$ cat config.mk
export PLATFORM = asap7
export DESIGN_NAME = riscv_wb_arbiter
export DESIGN_NICKNAME = d
export VERILOG_FILES = /design/src/rtl/riscv_wb_arbiter.sv
export SDC_FILE = /design/constraint.sdc
export NUM_CORES = 1
export LEC_CHECK = 0
export ABC_AREA = 1
export BUFFER_PORTS_ARGS = -buffer_cell BUFx3_ASAP7_75t_R
export CAP_MARGIN = 5
export CORE_MARGIN = 1.5
export CORE_UTILIZATION = 56
export CORNER = BC
export DETAILED_ROUTE_END_ITERATION = 8
export PLACE_DENSITY = 0.82
export REMOVE_ABC_BUFFERS = 1
export SETUP_SLACK_MARGIN = 30.0
export SYNTH_ARGS = -nofsm -noshare
export SYNTH_HDL_FRONTEND = slang
export SYNTH_SLANG_ARGS = --single-unit
$ cat constraint.sdc
# times in ps, capacitances in fF
create_clock -name clk -period 370 [get_ports clk]
set_input_delay 55.5 -clock clk [delete_from_list [all_inputs] [get_ports clk]]
set_output_delay 55.5 -clock clk [all_outputs]
set_load 0.5 [all_outputs]
$ cat src/rtl/riscv_wb_arbiter.sv
// rtl/riscv_wb_arbiter.sv - two-source round-robin writeback arbiter for the register file write port
module riscv_wb_arbiter #(
  parameter int WORD_LENGTH = 32,
  parameter int ADDR_LENGTH = 5
) (
  input  logic                   clk,
  input  logic                   rst_n,
  input  logic                   s0_valid,
  output logic                   s0_ready,
  input  logic [ADDR_LENGTH-1:0] s0_addr,
  input  logic [WORD_LENGTH-1:0] s0_data,
  input  logic                   s1_valid,
  output logic                   s1_ready,
  input  logic [ADDR_LENGTH-1:0] s1_addr,
  input  logic [WORD_LENGTH-1:0] s1_data,
  output logic                   write_en,
  output logic [ADDR_LENGTH-1:0] write_addr,
  output logic [WORD_LENGTH-1:0] write_data,
  output logic                   busy
);

  // One-entry holding register per source
  logic                   held0, held1;
  logic [ADDR_LENGTH-1:0] addr0, addr1;
  logic [WORD_LENGTH-1:0] data0, data1;

  // Round-robin pointer: 0 favours the ALU, 1 favours the load unit on a tie
  logic                   ptr;

  logic                   retire0, retire1;
  logic                   hs0, hs1;
  logic [ADDR_LENGTH-1:0] sel_addr;
  logic [WORD_LENGTH-1:0] sel_data;

  // Pick the entry to retire this cycle and mux its fields
  always_comb begin
    retire0  = held0 & (~held1 | ~ptr);
    retire1  = held1 & (~held0 | ptr);
    sel_addr = retire1 ? addr1 : addr0;
    sel_data = retire1 ? data1 : data0;
  end

  // A slot is free if empty or being drained this cycle; independent of valid
  assign s0_ready = ~held0 | retire0;
  assign s1_ready = ~held1 | retire1;
  assign hs0      = s0_valid & s0_ready;
  assign hs1      = s1_valid & s1_ready;
  assign busy     = held0 | held1 | write_en;

  // Holding registers, pointer and registered write port
  always_ff @(posedge clk or negedge rst_n) begin
    if (!rst_n) begin
      held0      <= 1'b0;
      held1      <= 1'b0;
      addr0      <= '0;
      addr1      <= '0;
      data0      <= '0;
      data1      <= '0;
      ptr        <= 1'b0;
      write_en   <= 1'b0;
      write_addr <= '0;
      write_data <= '0;
    end else begin
      if (hs0) begin
        held0 <= 1'b1;
        addr0 <= s0_addr;
        data0 <= s0_data;
      end else if (retire0) begin
        held0 <= 1'b0;
      end

      if (hs1) begin
        held1 <= 1'b1;
        addr1 <= s1_addr;
        data1 <= s1_data;
      end else if (retire1) begin
        held1 <= 1'b0;
      end

      // Only a contested retire moves the pointer, away from the winner
      if (held0 & held1) begin
        ptr <= ~ptr;
      end

      if (retire0 | retire1) begin
        write_en   <= (sel_addr != '0);
        write_addr <= sel_addr;
        write_data <= sel_data;
      end else begin
        write_en   <= 1'b0;
      end
    end
  end

endmodule

After elaboration in Yosys (flattened, before gate mapping)
Cells that the tools add are included.

Flip-flop bits (word level): 115. Input port bits: 78.

Bitwise gates (word level): 15. Mux-type cells: 7. Reductions and logical operators: 3.

Operator list (number): 32-bit 2-to-1 mux (1); 1-bit bitwise OR (7); 1-bit AND (5); 1-bit 2-to-1 mux (5); 5-bit 2-to-1 mux (1); 5-bit nonzero test (1); 2-bit nonzero test (2); 1-bit inverter (3).

Longest topological paths before layout
Word-level depth: 6. Depth in mapped cells: 9.

Least setup slack after synthesis
No wires, ideal clock.

Path kind: reg-to-reg. Start point: register held1. End point: register write_data[10]. Path slack: 191.6 ps. Arrival time: 163.7 ps. Buffers on the path: 3. Data required time: 355.3 ps. Stages on the path, launching flop included: 7. Cell sequence: DFFASRHQNx1 BUFx6f AND2x2 INVx1 BUFx3 BUFx2 OA22x2.

Longest elaborated chain between the ends: 4. Elaborated cells on any way between the ends: 6.

RTL lines: from (decl) (line 23) `logic held0, held1;`; from (signal assigned) (line 54) `held1 <= 1'b0;`; from (signal assigned) (line 73) `held1 <= 1'b1;`; from (signal assigned) (line 77) `held1 <= 1'b0;`; 1-bit inverter (line 37) `retire0 = held0 & (~held1 | ~ptr);`; 1-bit bitwise OR (line 37); 1-bit AND (line 37); 1-bit bitwise OR (line 85) `if (retire0 | retire1) begin`; to (signal assigned) (line 88) `write_data <= sel_data;`; to (decl) (line 18) `output logic [WORD_LENGTH-1:0] write_data,`.

Parallel ways exist; a longest one is shown, timed or not. A chain may end at the register's enable or synchronous reset.

Worst setup path after layout
Start point: register held1. End point: register data0[26].

Longest elaborated chain between the ends: 5.

RTL lines: 1-bit inverter (line 37); 1-bit bitwise OR (line 37); 1-bit AND (line 37); 1-bit bitwise OR (line 44) `assign s0_ready = ~held0 | retire0;`; 1-bit AND (line 46) `assign hs0 = s0_valid & s0_ready;`; to (signal assigned) (line 67) `data0 <= s0_data;`; to (decl) (line 25) `logic [WORD_LENGTH-1:0] data0, data1;`.

No other way between the ends.

==> metrics.md <==
| Metric | Value |
|---|---|
| Detail Placement HPWL | 1090 µm |
| Vias per cell | 6.37 |
| Ys Warns | 1 |
| Area grow syn2layout | 26.4% |
| Setup Skew | 3.43 ps |
| Max VDD drop | 7330 µV |
| TritonCTS Buffers | 17 |
| Outcome | completed |
| Fillcell total | 718 |
| Clock latency on the worst-skew pair | 61 ps |
| Psw | 647 µW |
| Adder-cell share of the synthesized area | 0 |
| Fin crit share | 0.698 |
| Core area | 136 µm² |
| Fin crit period | 258 ps |
| Setup_tns | 0 ps |
| Starting Density | 0.571 |
| Final #Nets | 784 |
| Max Cap Viol | 0 |
| Compound-Gate Fraction of Synth Area | 0.213 |
| Top-area cell type share of the netlist area | 0.562 |
| M3 wire len | 709 µm |
| # resized after CTS | 0 |
| Setup Fix Bufs, Post-CTS | 0 |
| RSZ-0062 raised after global routing | false |
| CTS tree | done |
| Remaining DRCs | 0 |
| Fmax | 3870 MHz |
| Share of layout cells above drive strength 1 | 0.323 |
| Leakage Power | 44.4 nW |
| Combinational share of power | 0.351 |
| Vias in the first global route | 4,833 |
| Avg WL per Cell | 1.91 µm |
| I/O Pins | 119 |
| Worst min-delay path category | in -> reg |
| GR Util M4 | 0.0368 |
| Peak-usage layer in the global routing report | M2 |
| Clock Power Share | 0.265 |
| Synth Register Bits | 115 |
| Int Power | 1.41 mW |
| First-pass GRT wire length | 2430 µm |
| Die area | 218 µm² |
| Synth area leader | DFFASRHQNx1 |
| Post-synthesis area per instance | 0.162 µm² |
| Largest net degree at the start of global routing | 75 |
| Die X | 14.8 µm |
| Clk sink count | 115 |
| Worst Path Arrival | 303 ps |
| Crit end category | flip-flop |
| Num rows | 43 |
| DRT iter0 DRCs | 134 |
| Type of origin of the critical path | flip-flop |
| Net Sw Frac | 0.314 |
| Worst slew margin | 0.471 |
| H-tree levels | 4 |
| Final Core Density | 0.721 |
| Cell Area, Synth | 77.6 µm² |
| Routed WL | 1540 µm |
| Final Max Tran Viols | 0 |
| Crit path kind | reg -> reg |
| Clock root cell | BUFx4 |
| Unique masters post-synth | 22 |
| Largest family of logic cells by synthesized area | compound AO/OA/AOI/OAI gates |
| Ant diodes | 0 |
| Detailed Routing Iterations Pass 1 | 3 |
| Power density over the cells | 21,000 nW/µm² |
| Port Buffers | 118 |
| Aggregate global routing overflow | 0 |
| Routed Antenna Nets | 0 |
| Mapped Cells | 479 |
| Post-synthesis simple-gate area fraction | 0.152 |
| Top cells by area, synth | DFFASRHQNx1 (56%), NOR2x1 (7.9%), OA22x2 (6.0%), AO21x1 (5.3%), OAI21x1 (5.1%) |
| Sequential fraction of the synthesis area | 0.562 |
| Critical path peak fanout | 41 |
| Total GRT Usage | 0.0889 |
| DRT M2 WL | 555 µm |
| Worst hold slack | 5.74 ps |
| Reg power frac | 0.383 |
| Final setup violation count | 0 |
| Worst-path clk slew | 11 ps |
| Fin. Hold Viols | 0 |
| M3 GRT Util | 0.165 |
| GPL Wtd Cong | 0.540 |
| Worst-Margin Slew | 169 ps |
| XOR/XNOR Fraction of Synth Area | 0.00207 |
| Buffer depth of the longest clock path | 2 |
| Hold Buf Count CTS | 0 |
| Routed wl M4 | 194 µm |
| CP required | 415 ps |
| M2 usage | 0.200 |
| DIE HEIGHT | 14.8 µm |
| Routed vias | 5,120 |
-- worst max-delay path: stages (launching register included) --
cell and delay, ps:
DFFASRHQNx1 66, NOR2x2 26, NAND2x2 20, NAND2x2 36
BUFx6f 37, NAND2x1 18, OA21x2 18
-- state kept, by name, summed over array words and instances (netlist names), 5 cells and up --
signal,count
data0,32
data1,32
write_addr,5
addr1,5
addr0,5
write_data,32
-- cells in the final DEF (no fill, tap or decap), types with 6 or more instances in the layout --
| master | instances |
|---|---|
| NOR2x1 | 70 |
| INVx3 | 6 |
| OA21x2 | 34 |
| TIEHIx1 | 115 |
| BUFx10 | 16 |
| AND3x1 | 8 |
| OA22x2 | 32 |
| INVx1 | 48 |
| NAND2x1 | 45 |
| AO21x1 | 47 |
| OAI21x1 | 34 |
| DFFASRHQNx1 | 115 |
| BUFx3 | 122 |
-- cell usage after synthesis (all sizes together) --
library cell  instances
DFFASRHQN           115
NOR2                 71
INV                  50
AO21                 47
NAND2                47
OA21                 34
OAI21                34
OA22                 32
BUF                  31
AND3                  8
AND2                  4
AOI21                 3
NOR3                  1
TIEHI                 1
XOR2                  1
-- power groups by stage --
stage               clock (mW)  combinational (mW)  sequential, mW
floorplan                    0               0.545           0.786
global placement             0               0.713           0.796
detailed placement           0               0.723           0.799
CTS                      0.550               0.726           0.791
global route             0.566               0.761           0.799
finish                   0.546               0.724           0.790
-- cell families (layout without fill, tap and decap cells) --
group                  count (synthesis)  count (layout)
AND/OR/NAND/NOR                      131             131
AO/OA/AOI/OAI                        150             150
other                                  1             115
buffers and inverters                 81             206
XOR/XNOR                               1               1
flip-flops                           115             115
-- per-layer routing --
| metal | part of all wire | vias to the layer above |
|---|---|---|
| M2 | 0.36 | 2772 |
| M1 | - | 1895 |
| M3 | 0.46 | 374 |
| M6 | 0 | 0 |
| M4 | 0.13 | 79 |
| M5 | 0.051 | 0 |
| M7 | 0 | - |
-- layout make-up --
| cell class | count | area (µm²) | area share |
|---|---|---|---|
| flip-flops and latches | 115 | 43.6 | 0.444 |
| multi-input cells | 282 | 28.5 | 0.291 |
| repair buffers | 125 | 11.1 | 0.113 |
| tie cells | 115 | 5.03 | 0.0513 |
| clock buffers | 24 | 4.56 | 0.0465 |
| well taps | 86 | 2.51 | 0.0256 |
| inverters | 50 | 2.23 | 0.0227 |
| clock inverters | 7 | 0.539 | 0.00550 |
-- per-stage QoR --
stage,instance area [µm²],total power [mW],worst slack (ps),std cells
finish,98.1,2.06,112,804
floorplan,79.4,1.33,34.9,562
global route,98.1,2.13,106,804
CTS,98.1,2.07,121,804
detailed placement,93.0,1.52,124,773
global placement,93.0,1.51,130,773
-- worst paths after layout --
kind / from / endpoint / slack [ps] / cells after the start
max reg2reg: held1 / data0[26] / 112 / 6
max: held1 / data0[26] / 112 / 6
min: s1_data[18] / data1[18] / 6 / 2
max in group asynchronous: rst_n / addr0[0] / 255 / 2
min in group asynchronous: rst_n / data1[16] / 16 / 1
min reg2reg: addr0[3] / addr0[3] / 49 / 2
(Power assumes the default switching activity.)
